### src/rtl/arb_mux_21_pkg.sv
// -----------------------------------------------------------------------------
// arb_mux_21_pkg
// Shared definitions for the arb_mux_21 arbiter/sequencer:
//   state_t       FSM state codes (IDLE / OWN0 / OWN1)
//   SEL_IN1/2     mux select codes (0 -> in1, 1 -> in2)
//   own_state()   ownership state for requester index 0/1
//   sel_of()      mux select code for requester index 0/1
// -----------------------------------------------------------------------------
package arb_mux_21_pkg;

   typedef enum logic [1:0] {
      ST_IDLE = 2'd0,
      ST_OWN0 = 2'd1,
      ST_OWN1 = 2'd2
   } state_t;

   localparam logic SEL_IN1 = 1'b0;
   localparam logic SEL_IN2 = 1'b1;

   // Requester index (0/1) -> state that gives that requester ownership.
   function automatic state_t own_state(input logic side);
      return side ? ST_OWN1 : ST_OWN0;
   endfunction

   // Requester index (0/1) -> mux select routing that requester's data.
   function automatic logic sel_of(input logic side);
      return side ? SEL_IN2 : SEL_IN1;
   endfunction

endpackage : arb_mux_21_pkg

### src/rtl/arb_out_reg.sv
// -----------------------------------------------------------------------------
// arb_out_reg
// One-entry registered valid/ready output stage.
//   clk, rst    clock, asynchronous active-high reset
//   load        capture d into y this cycle (caller guarantees space)
//   d           data to capture
//   out_ready   downstream consumer accepts y when out_valid & out_ready
//   out_valid   y holds an unconsumed beat
//   y           registered output data
//   space       register can accept a load this cycle
// -----------------------------------------------------------------------------
module arb_out_reg #(
   parameter int WIDTH = 8
) (
   input  logic             clk,
   input  logic             rst,
   input  logic             load,
   input  logic [WIDTH-1:0] d,
   input  logic             out_ready,
   output logic             out_valid,
   output logic [WIDTH-1:0] y,
   output logic             space
);

   // Empty, or the current beat leaves this cycle: a load can replace it.
   assign space = !out_valid | out_ready;

   // NOTE: clocked state uses non-blocking assignments so every register
   // samples pre-edge values, independent of statement order.
   always_ff @(posedge clk or posedge rst) begin
      if (rst) begin
         out_valid <= 1'b0;
         y         <= '0;
      end else if (load) begin
         y         <= d;
         out_valid <= 1'b1;
      end else if (out_ready) begin
         out_valid <= 1'b0;
      end
   end

endmodule : arb_out_reg

### src/rtl/arb_mux_21.sv
// -----------------------------------------------------------------------------
// arb_mux_21
// Round-robin arbiter/sequencer sharing one WIDTH-bit 2:1 datapath between two
// requesters, with burst-length bounding and a registered valid/ready output.
//   clk, rst     clock, asynchronous active-high reset
//   req0, in1    requester 0 beat request and data
//   req1, in2    requester 1 beat request and data
//   gnt0, gnt1   beat from requester K accepted when reqK & gntK
//   select       registered mux select (0 -> in1, 1 -> in2)
//   out_valid    y holds an unconsumed beat
//   out_ready    consumer accepts y when out_valid & out_ready
//   y            registered output data
// -----------------------------------------------------------------------------
module arb_mux_21
   import arb_mux_21_pkg::*;
#(
   parameter int WIDTH     = 8,
   parameter int MAX_BURST = 4
) (
   input  logic             clk,
   input  logic             rst,
   input  logic             req0,
   input  logic [WIDTH-1:0] in1,
   input  logic             req1,
   input  logic [WIDTH-1:0] in2,
   output logic             gnt0,
   output logic             gnt1,
   output logic             select,
   output logic             out_valid,
   input  logic             out_ready,
   output logic [WIDTH-1:0] y
);

   localparam int CNT_W = $clog2(MAX_BURST) + 1;

   state_t           state;
   logic [CNT_W-1:0] cnt;
   logic             last;      // requester left at the most recent handover
   logic             space;
   logic             own_id;
   logic             own_req;
   logic             own_gnt;
   logic             other_req;
   logic             beat;
   logic             burst_end;

   // Grants come straight from registered state plus output-stage space.
   assign gnt0 = (state == ST_OWN0) & space;
   assign gnt1 = (state == ST_OWN1) & space;

   // Owner-relative view of the request/grant pair, so the FSM handles OWN0
   // and OWN1 with one body.
   // NOTE: every always_comb output gets a default first, so no path can
   // leave it unassigned and infer a latch.
   always_comb begin
      own_id    = 1'b0;
      own_req   = 1'b0;
      own_gnt   = 1'b0;
      other_req = 1'b0;
      case (state)
         ST_OWN0: begin
            own_id    = 1'b0;
            own_req   = req0;
            own_gnt   = gnt0;
            other_req = req1;
         end
         ST_OWN1: begin
            own_id    = 1'b1;
            own_req   = req1;
            own_gnt   = gnt1;
            other_req = req0;
         end
         default: ;
      endcase
   end

   assign beat      = own_req & own_gnt;
   assign burst_end = (cnt == CNT_W'(MAX_BURST - 1));

   always_ff @(posedge clk or posedge rst) begin
      if (rst) begin
         state  <= ST_IDLE;
         cnt    <= '0;
         last   <= 1'b1;          // requester 0 wins the first tie
         select <= SEL_IN1;
      end else begin
         case (state)
            ST_IDLE: begin
               cnt <= '0;
               if (req0 && req1) begin
                  state  <= own_state(!last);
                  select <= sel_of(!last);
               end else if (req0) begin
                  state  <= ST_OWN0;
                  select <= SEL_IN1;
               end else if (req1) begin
                  state  <= ST_OWN1;
                  select <= SEL_IN2;
               end
            end

            ST_OWN0, ST_OWN1: begin
               if (!own_req) begin
                  // Owner went quiet: hand over if the other side waits,
                  // otherwise park in IDLE keeping the tie-break history.
                  cnt <= '0;
                  if (other_req) begin
                     state  <= own_state(!own_id);
                     select <= sel_of(!own_id);
                     last   <= own_id;
                  end else begin
                     state  <= ST_IDLE;
                     select <= SEL_IN1;
                  end
               end else if (beat) begin
                  if (burst_end) begin
                     // Burst limit reached: yield only if someone is waiting.
                     cnt <= '0;
                     if (other_req) begin
                        state  <= own_state(!own_id);
                        select <= sel_of(!own_id);
                        last   <= own_id;
                     end
                  end else begin
                     cnt <= cnt + CNT_W'(1);
                  end
               end
               // Stalled (no space): state and count hold.
            end

            default: begin
               state  <= ST_IDLE;
               select <= SEL_IN1;
               cnt    <= '0;
            end
         endcase
      end
   end

   arb_out_reg #(
      .WIDTH (WIDTH)
   ) u_out_reg (
      .clk       (clk),
      .rst       (rst),
      .load      (beat),
      .d         ((select == SEL_IN2) ? in2 : in1),
      .out_ready (out_ready),
      .out_valid (out_valid),
      .y         (y),
      .space     (space)
   );

endmodule : arb_mux_21

### config.mk
export PLATFORM = ihp-sg13g2
export DESIGN_NAME = arb_mux_21
export DESIGN_NICKNAME = d
export VERILOG_FILES = /design/src/rtl/arb_mux_21_pkg.sv /design/src/rtl/arb_out_reg.sv /design/src/rtl/arb_mux_21.sv
export SDC_FILE = /design/constraint.sdc
export NUM_CORES = 1
export LEC_CHECK = 0
export CAP_MARGIN = 10
export CORE_AREA = 20 20 83 86
export CTS_CLUSTER_SIZE = 4
export DETAILED_ROUTE_END_ITERATION = 16
export DIE_AREA = 0 0 103 106
export DONT_BUFFER_PORTS = 1
export GPL_ROUTABILITY_DRIVEN = 0
export PLACE_DENSITY_LB_ADDON = 0.08
export SLEW_MARGIN = 40
export SYNTH_ARGS = -nofsm -noshare
export SYNTH_HDL_FRONTEND = slang
export SYNTH_SLANG_ARGS = --single-unit
export TNS_END_PERCENT = 30
### constraint.sdc
create_clock -name clk -period 1.8 [get_ports clk]
set_input_delay 0.36 -clock clk [delete_from_list [all_inputs] [get_ports clk]]
set_output_delay 0.36 -clock clk [all_outputs]
set_load 0.02 [all_outputs]
==> results of run 1 <==
-- final cells by class --
cell class / instances / area, um^2
Multi-Input combinational cell: 51 / 664
Sequential cell: 15 / 735
Timing Repair Buffer: 6 / 43.5
Fill cell: 245 / 2260
Clock inverter: 1 / 5.44
Inverter: 4 / 21.8
Clock buffer: 5 / 45.4
-- worst paths after layout --
kind	cells past startpoint	endpoint	slack, ns	startpoint
worst max-delay path	2	gnt0	0.47	u_out_reg.out_valid
worst min-delay path	1	select	0.24	req0
worst max register to register	5	u_out_reg.y[2]	0.57	select
worst min register to register	2	cnt[2]	0.29	cnt[2]
max in group asynchronous	2	u_out_reg.y[0]	1.16	rst
min in group asynchronous	1	u_out_reg.y[6]	0.41	rst
-- placed cells by master, fill, tap and decap left out, types with 3 or more instances in the layout --
cell / Yosys / layout
sg13g2_nand3_1: 3 / 3
sg13g2_nand2b_1: 3 / 3
sg13g2_buf_1: 1 / 6
sg13g2_buf_2: 0 / 5
sg13g2_nor3_1: 3 / 3
sg13g2_mux2_1: 19 / 19
sg13g2_dfrbpq_1: 15 / 15
sg13g2_xnor2_1: 3 / 3
sg13g2_inv_1: 4 / 5
sg13g2_nor2_1: 6 / 6
-- state kept, by name, indices dropped and copies added (netlist names) --
signal,count
u_out_reg.y,8
cnt,3
last,1
select,1
state,1
u_out_reg.out_valid,1
-- power by group through the flow --
stage               Sequential [W]  Combinational (W)  Clock (W)
global route              0.000732           0.000236   0.000151
global placement          0.000729           0.000211          0
CTS                       0.000723           0.000217   0.000136
detailed placement        0.000731           0.000211          0
finish                    0.000716           0.000211   0.000132
floorplan                 0.000703           0.000207          0
-- critical path, stage by stage, from the launching register on --
cell and delay (ns):
sg13g2_dfrbpq_1 0.25, sg13g2_nor2b_1 0.33, sg13g2_nor2_1 0.21
-- through the flow --
step / utilization (%) / power, W
4_1_cts: 40.1 / 0.00108
5_1_grt: 40.1 / 0.00112
3_5_place_dp: 38.8 / 0.000943
3_3_place_gp: 38.8 / 0.000940
6_report: 40.1 / 0.00106
2_1_floorplan: - / 0.000910
-- metal layers --
metal | up-vias | routed length (um)
Metal1 | 280 | -
Metal2 | 234 | 1440
Metal3 | 2 | 1210
Metal4 | 0 | 7
Metal5 | - | 0
-- kinds of logic (layout without fill, tap and decap cells) --
group | count (synthesis) | in the layout
AOI/OAI and AO/OA | 5 | 5
xor gates and xnor gates | 3 | 3
and+or+nand+nor | 24 | 24
DFF | 15 | 15
muxes | 19 | 19
buffers and inverters | 7 | 16
==> results.rst, run 1 <==
.. list-table::
   :header-rows: 1

   * - Metric
     - Value
   * - Design Area, Final
     - roughly 0.0015 mm^2
   * - Arrival time reported for the critical path endpoint
     - about 0.97 ns
   * - Tightest hold margin
     - roughly 0.24 ns
   * - Number of max-fanout violations in the final report
     - 0
   * - Buffer cell driving the clock tree root
     - sg13g2_buf_2
   * - Number of buffers added by the clock tree synthesis step
     - 5
   * - Via density per instance
     - between 6 and 7
   * - Cell Rows
     - 16
   * - Largest net degree at the start of global routing
     - 9
   * - Top flip-flop cell by instance count after synthesis
     - sg13g2_dfrbpq_1
   * - Post-cts repair resize count
     - 0
   * - Hold-fix buffer count after cts
     - 0
   * - Initial Utilization
     - 39.7%
   * - Number of standard cells in the layout, taps in and fillers out
     - 82
   * - Top cell types by occurrence after synthesis
     - sg13g2_mux2_1, sg13g2_dfrbpq_1, sg13g2_nor2_1
   * - First-pass GRT wire length
     - 4000 um
   * - Floorplan core area
     - 0.00377 mm^2
   * - Cell taking the most area after synthesis
     - sg13g2_dfrbpq_1
   * - Post-placement cell count
     - 76
   * - Hold Fails Final Rpt
     - 0
   * - Area contributors post-synth
     - sg13g2_dfrbpq_1, sg13g2_mux2_1, sg13g2_buf_16, sg13g2_nor2_1, sg13g2_xnor2_1
   * - Crit-path max FO
     - 8
   * - Post-synth net total
     - 94
   * - Mux cell area share after synthesis
     - between 20% and 30%
   * - Power Dens Cells
     - about 700 mW/mm^2
   * - Critical path type
     - reg -> out
   * - Pre-CTS setup slack
     - ~0.57 ns
   * - Vias in the first global route
     - approximately 570
   * - Clock Latency Late Sink
     - 0.18 ns
   * - Dominant combinational cell family by area after synthesis
     - multiplexers
   * - Fin crit share
     - 74.0%
   * - Worst-case vdd ir drop
     - slightly above 3 mV
   * - Number of buffers on the longest clock path
     - 2
   * - Simple-gate share of the synthesized area
     - approximately 15%
   * - Most common cell in the netlist
     - sg13g2_mux2_1
   * - Clock tree from TritonCTS
     - built
   * - Final critical path time including I/O delays and setup
     - about 1.3 ns
   * - Area enclosed by the die boundary
     - 0.0109 mm^2
   * - Synthesis-to-finish area growth
     - 1.21%
   * - Dpl cell area
     - 0.00146 mm^2
   * - Combined area of all synthesized cells
     - between 0.001 and 0.0015 mm^2
   * - Number of nets with antenna violations after detailed routing
     - 0
   * - Count of maximum capacitance violations
     - 0
   * - Int Pwr
     - 0.000787 W
   * - Relative slew margins
     - 87.0%
   * - Total global routing overflow
     - 0
   * - Buffer count from post-CTS setup fixing
     - 0
   * - Capturing element type of the critical path
     - output pin
   * - Worst Tran Pin Value
     - roughly 0.33 ns
   * - ANT cells
     - 0
   * - Final setup violation count
     - 0
   * - Count of pins over their slew limit
     - 0
   * - Overall routing resource usage
     - 3.71%
   * - Type of element launching the critical path
     - flip-flop
   * - Number of DRC violations after detailed-routing iteration 0
     - 19
   * - Width of the die
     - 103 um
   * - Mean cell area of the mapped netlist
     - 20.5 um^2
   * - Sequential share of power
     - about two thirds
   * - Nets
     - 104
   * - Cell leakage power
     - approximately 140 nW
   * - FMAX
     - between 700 and 800 MHz
   * - Metal4 global-route usage
     - 0%
   * - Clock network fraction of total power
     - about an eighth
   * - Share of total power consumed by net switching
     - between 20% and 30%
   * - Clock transition at the registers of the reported paths
     - 0.05 ns
   * - Post-synthesis compound-gate area fraction
     - 3.15%
   * - Synthesized instance count
     - 73
   * - Outcome
     - completed
   * - Metal2 capacity usage during global routing
     - just under 10%
   * - Most used routing layer
     - Metal2
   * - I/O Pins
     - 33
   * - Number of port buffers
     - 0
   * - Combinational share of power
     - 20.0%
   * - Fraction of Metal3 tracks used by global routing
     - 5.56%
   * - Total number of yosys warnings
     - 1
   * - TritonCTS Sinks
     - 15
   * - Final setup skew
     - ~0.0040 ns
   * - Net Switching
     - ~0.00027 W
   * - First-pass iteration count of the detailed router
     - 2
   * - Post-DR wirelength/cell
     - around 32 um
   * - Maximum level of the CTS H-tree
     - 2
   * - Required time reported for the critical path endpoint
     - 1.44 ns
   * - Distinct cell type count after synthesis
     - 20
   * - Share of Yosys cell area claimed by the top area cell type
     - 49.1%
   * - Final-layout setup total negative slack
     - 0 ns
   * - FF+latch count, synth
     - 15
   * - Share of post-route cells with drive strength above 1
     - around a tenth
   * - Initial antenna violation count
     - 0
   * - Worst min-delay path class
     - in -> reg
   * - TAP cells
     - 0
   * - Die height
     - approximately 110 um
   * - Worst-case setup margin in the final layout
     - ~0.47 ns
   * - Share of the synthesized netlist area taken by xor and xnor gates
     - 2.91%
   * - Proportion of synthesized chip area in sequential cells
     - approximately 49%
   * - Overall via count from detail_route
     - ~520
   * - Wire length after detailed routing
     - around 2700 um
   * - DRC viols
     - 0
   * - RSZ-0062 raised after global routing
     - false
   * - Post-detail-place hpwl
     - 2120 um
Power figures use the tool's default switching activity.
==> run 2: changes to the inputs <==
Settings changed: ABC_AREA set to 1.
Clock period 1.8 ns to 1.3 ns, I/O delays scaled along.
==> run 2 against run 1 <==
Net effect:
- clock skew increased by 0.0067 ns
- global-route usage up 0.49 points
- total power grew 64%
- final cell count rose by 41%
- non-clock buffer count increased by 2
- synthesized cell count rose by 44%
- routed wire length increased by 13%
- die area did not move
- register-to-register slack got worse by 0.40 ns
- clock power up 43%
- utilization rose by 1.6 points
==> results.rst, run 2 <==
.. list-table::
   :header-rows: 1

   * - Metric
     - Value
   * - Clock transition at the registers of the reported paths
     - 0.06 ns (was 0.05 ns)
   * - Sequential share of power
     - 60.5% (was 67.6%)
   * - Floorplan core area
     - 0.00377 mm^2 (unchanged)
   * - Synthesis-to-finish area growth
     - 5.08% (was 1.21%)
   * - Mean cell area of the mapped netlist
     - 14.3 um^2 (was 20.5 um^2)
   * - Clock Latency Late Sink
     - 0.19 ns (was 0.18 ns)
   * - Slowest CP cell
     - sg13g2_dfrbpq_1 (was sg13g2_nor2b_1)
   * - Cell taking the most area after synthesis
     - sg13g2_dfrbpq_1 (unchanged)
   * - TritonCTS Sinks
     - 15 (unchanged)
   * - Share of post-route cells with drive strength above 1
     - 16.4% (was 9.76%)
   * - Initial antenna violation count
     - 0 (unchanged)
   * - Number of buffers on the longest clock path
     - 2 (unchanged)
   * - Largest net degree at the start of global routing
     - 9 (unchanged)
   * - Final-layout setup total negative slack
     - 0 ns (unchanged)
   * - Metal2 wire length
     - 1660 um (was 1440 um)
   * - Post-detail-place hpwl
     - 2450 um (was 2120 um)
   * - Flip-flop count of the largest register after layout
     - 8 (unchanged)
   * - Top routing layer in use
     - Metal4 (unchanged)
   * - FMAX
     - between 800 and 900 MHz
   * - Area contributors post-synth
     - sg13g2_dfrbpq_1, sg13g2_o21ai_1, sg13g2_nand2_1, sg13g2_nand3_1, sg13g2_nor2_1 (was sg13g2_dfrbpq_1, sg13g2_mux2_1, sg13g2_buf_16, sg13g2_nor2_1, sg13g2_xnor2_1)
   * - Final setup violation count
     - 0 (unchanged)
   * - Total number of yosys warnings
     - 1 (unchanged)
   * - Post-synth net total
     - 126 (was 94)
   * - Distinct cell type count after synthesis
     - 18 (was 20)
   * - TAP cells
     - 0 (unchanged)
   * - Power Dens Cells
     - 1110 mW/mm^2 (was 699 mW/mm^2)
   * - Width of the die
     - 103 um (unchanged)
   * - Total chip power
     - 0.00174 W (was 0.00106 W)
   * - Number of nets with antenna violations after detailed routing
     - 0 (unchanged)
   * - Worst-case vdd ir drop
     - 4.38 mV (was 3.11 mV)
   * - Number of DRC violations after detailed-routing iteration 0
     - 40 (was 19)
   * - Register name with the most flops
     - u_out_reg.y (unchanged)
   * - Required time reported for the critical path endpoint
     - 1.37 ns (was 1.44 ns)
   * - Critical path type
     - reg -> reg (was reg -> out)
   * - Highest-count cells in the layout ignoring fill and taps
     - sg13g2_nand2_1, sg13g2_dfrbpq_1, sg13g2_o21ai_1, sg13g2_nor2_1, sg13g2_inv_1 (was sg13g2_mux2_1, sg13g2_dfrbpq_1, sg13g2_nor2_1, sg13g2_buf_1)
   * - RSZ-0062 raised after global routing
     - false (unchanged)
   * - I/O Pins
     - 33 (unchanged)
   * - Top flip-flop cell by instance count after synthesis
     - sg13g2_dfrbpq_1 (unchanged)
   * - Number of buffers added by the clock tree synthesis step
     - 5 (unchanged)
   * - Clock network fraction of total power
     - 10.8% (was 12.5%)
   * - Post-DR wirelength/cell
     - 25.9 um (was 32.5 um)
   * - Buffer cell driving the clock tree root
     - sg13g2_buf_2 (unchanged)
   * - Overall routing resource usage
     - 4.20% (was 3.71%)
   * - ANT cells
     - 0 (unchanged)
   * - Wire length after detailed routing
     - 3000 um (was 2660 um)
   * - Total global routing overflow
     - 0 (unchanged)
   * - Combinational share of power
     - 28.6% (was 20.0%)
   * - Top flop regs
     - u_out_reg.y (8), cnt (3) (unchanged)
   * - Top cell types by occurrence after synthesis
     - sg13g2_dfrbpq_1, sg13g2_nand2_1, sg13g2_o21ai_1 (was sg13g2_mux2_1, sg13g2_dfrbpq_1, sg13g2_nor2_1)
   * - Share of Yosys cell area claimed by the top area cell type
     - 49.0% (was 49.1%)
   * - Number of fillers in the final layout
     - 248 (was 245)
   * - Tightest hold margin
     - 0.229 ns (was 0.245 ns)
   * - Outcome
     - completed (unchanged)
   * - Number of max-fanout violations in the final report
     - 0 (unchanged)
   * - Number of port buffers
     - 0 (unchanged)
   * - First-pass GRT wire length
     - 4720 um (was 4000 um)
   * - DRC viols
     - 0 (unchanged)
   * - Overall via count from detail_route
     - 675 (was 516)
   * - Count of maximum capacitance violations
     - 0 (unchanged)
   * - Initial Utilization
     - 39.7% (about the same)
   * - Arrival time reported for the critical path endpoint
     - 1.19 ns (was 0.97 ns)
   * - Cell leakage power
     - 142 nW (was 145 nW)
   * - Final critical path time including I/O delays and setup
     - around 1.1 ns
   * - Nets
     - 138 (was 104)
   * - Cells along the critical path
     - inv_2, nor2_1, nand2_1, nand2_1, inv_1, nor2_2, buf_2, nor2_1, a21oi_1 (was nor2b_1, nor2_1)
   * - Share of total power consumed by net switching
     - 34.4% (was 25.8%)
   * - Hold Fails Final Rpt
     - 0 (unchanged)
   * - FF+latch count, synth
     - 15 (unchanged)
   * - Hold-fix buffer count after cts
     - 0 (unchanged)
   * - Wire length on Metal4
     - 41 um (was 7 um)
   * - Die height
     - 106 um (unchanged)
   * - Critical path's top delay family
     - simple AND/OR/NAND/NOR gates (unchanged)
   * - Proportion of synthesized chip area in sequential cells
     - 49.0% (was 49.1%)
   * - Count of pins over their slew limit
     - 0 (unchanged)
   * - Via density per instance
     - 5.82 (was 6.29)
   * - DR WL Metal3
     - 1300 um (was 1210 um)
   * - Number of buffer and inverter instances along the worst setup path
     - 3 (was 0)
   * - Cell Rows
     - 16 (unchanged)
   * - Crit-path max FO
     - 8 (unchanged)
   * - Type of element launching the critical path
     - flip-flop (unchanged)
   * - Vias in the first global route
     - 701 (was 568)
   * - Maximum level of the CTS H-tree
     - 2 (unchanged)
   * - First-pass iteration count of the detailed router
     - 4 (was 2)
   * - Area enclosed by the die boundary
     - 0.0109 mm^2 (unchanged)
   * - Net Switching
     - 0.000599 W (was 0.000273 W)
   * - Combined area of all synthesized cells
     - 0.00150 mm^2 (about the same)
   * - Synthesized instance count
     - 105 (was 73)
   * - Capturing element type of the critical path
     - flip-flop (was output pin)
   * - Fin crit share
     - between 80% and 90%
   * - Worst Tran Pin Value
     - 0.232 ns (was 0.327 ns)
   * - Int Pwr
     - 0.00114 W (was 0.000787 W)
   * - Clock tree from TritonCTS
     - built (unchanged)
   * - Worst min-delay path class
     - in -> reg (unchanged)
   * - Final setup skew
     - 0.0107 ns (was 0.00404 ns)
   * - Relative slew margins
     - 90.8% (was 87.0%)
   * - Largest stage delay, worst path
     - 0.23 ns (was 0.33 ns)
## run 2: changes by cell type after synthesis, sizes merged, moves of 6 or more
cell	change
a21oi	+7
inv	+10
mux2	-19
nand2	+13
nand3	+6
nor2	+8
o21ai	+12
## run 2: final cells by class
class / count / area, um^2 / area share, %
timing repair buffer: 8 / 65.3 / 4.15
clock inverter: 1 / 5.44 / 0.346
inverter: 14 / 87.1 / 5.53
sequential: 15 / 735 / 46.7
multi-input combinational: 73 / 637 / 40.4
clock buffer: 5 / 45.4 / 2.88
## run 2: through the flow
step,setup slack [ns],instance area (um^2),util [%],cells
3_3_place_gp,0.142,1520,40.2,110
3_5_place_dp,0.125,1520,40.2,110
6_report,0.175,1570,41.7,116
5_1_grt,0.0289,1570,41.7,116
2_1_floorplan,0.175,1500,-,105
4_1_cts,0.110,1570,41.6,116
## run 2: final timing paths
check	from	to	slack, ns	cells after the start
max	state[0]	u_out_reg.y[0]	0.17	9
min	out_ready	u_out_reg.out_valid	0.23	3
max reg2reg	state[0]	u_out_reg.y[0]	0.17	9
min reg2reg	cnt[2]	cnt[2]	0.28	2
max in group asynchronous	rst	u_out_reg.y[4]	0.69	2
min in group asynchronous	rst	cnt[0]	0.40	1
## run 2: routing by layer
metal,vias up,GRT usage [%]
Metal3,10,6.32
Metal1,374,-
Metal4,0,0
Metal5,-,0
Metal2,291,11.2
## run 2: cell families after synthesis
group,Yosys count,share of synthesized area [%]
and+or+nand+nor,50,27.8
DFF,15,49.0
buffers and inverters,17,8.47
AOI/OAI and AO/OA,23,14.6
## run 2: worst min-delay path, delay by kind of cell
family | cells | cell delay (ns)
simple gates | 2 | 0.10
buf+inv | 1 | 0.02
## run 2: timing repair
action / 4_1_cts / 5_1_grt
endpoints found under the hold margin: 0 / 0
setup buffers: 0 / 0
resized for setup: 0 / 3
endpoints found under the setup margin: 0 / 7
## run 2: power groups by stage
stage          combinational (W)  sequential (W)  clock [W]
6_report                0.000498         0.00105   0.000189
5_1_grt                 0.000577         0.00108   0.000212
4_1_cts                 0.000502         0.00106   0.000194
3_5_place_dp            0.000499         0.00107          0
3_3_place_gp            0.000494         0.00107          0
2_1_floorplan           0.000403         0.00104          0
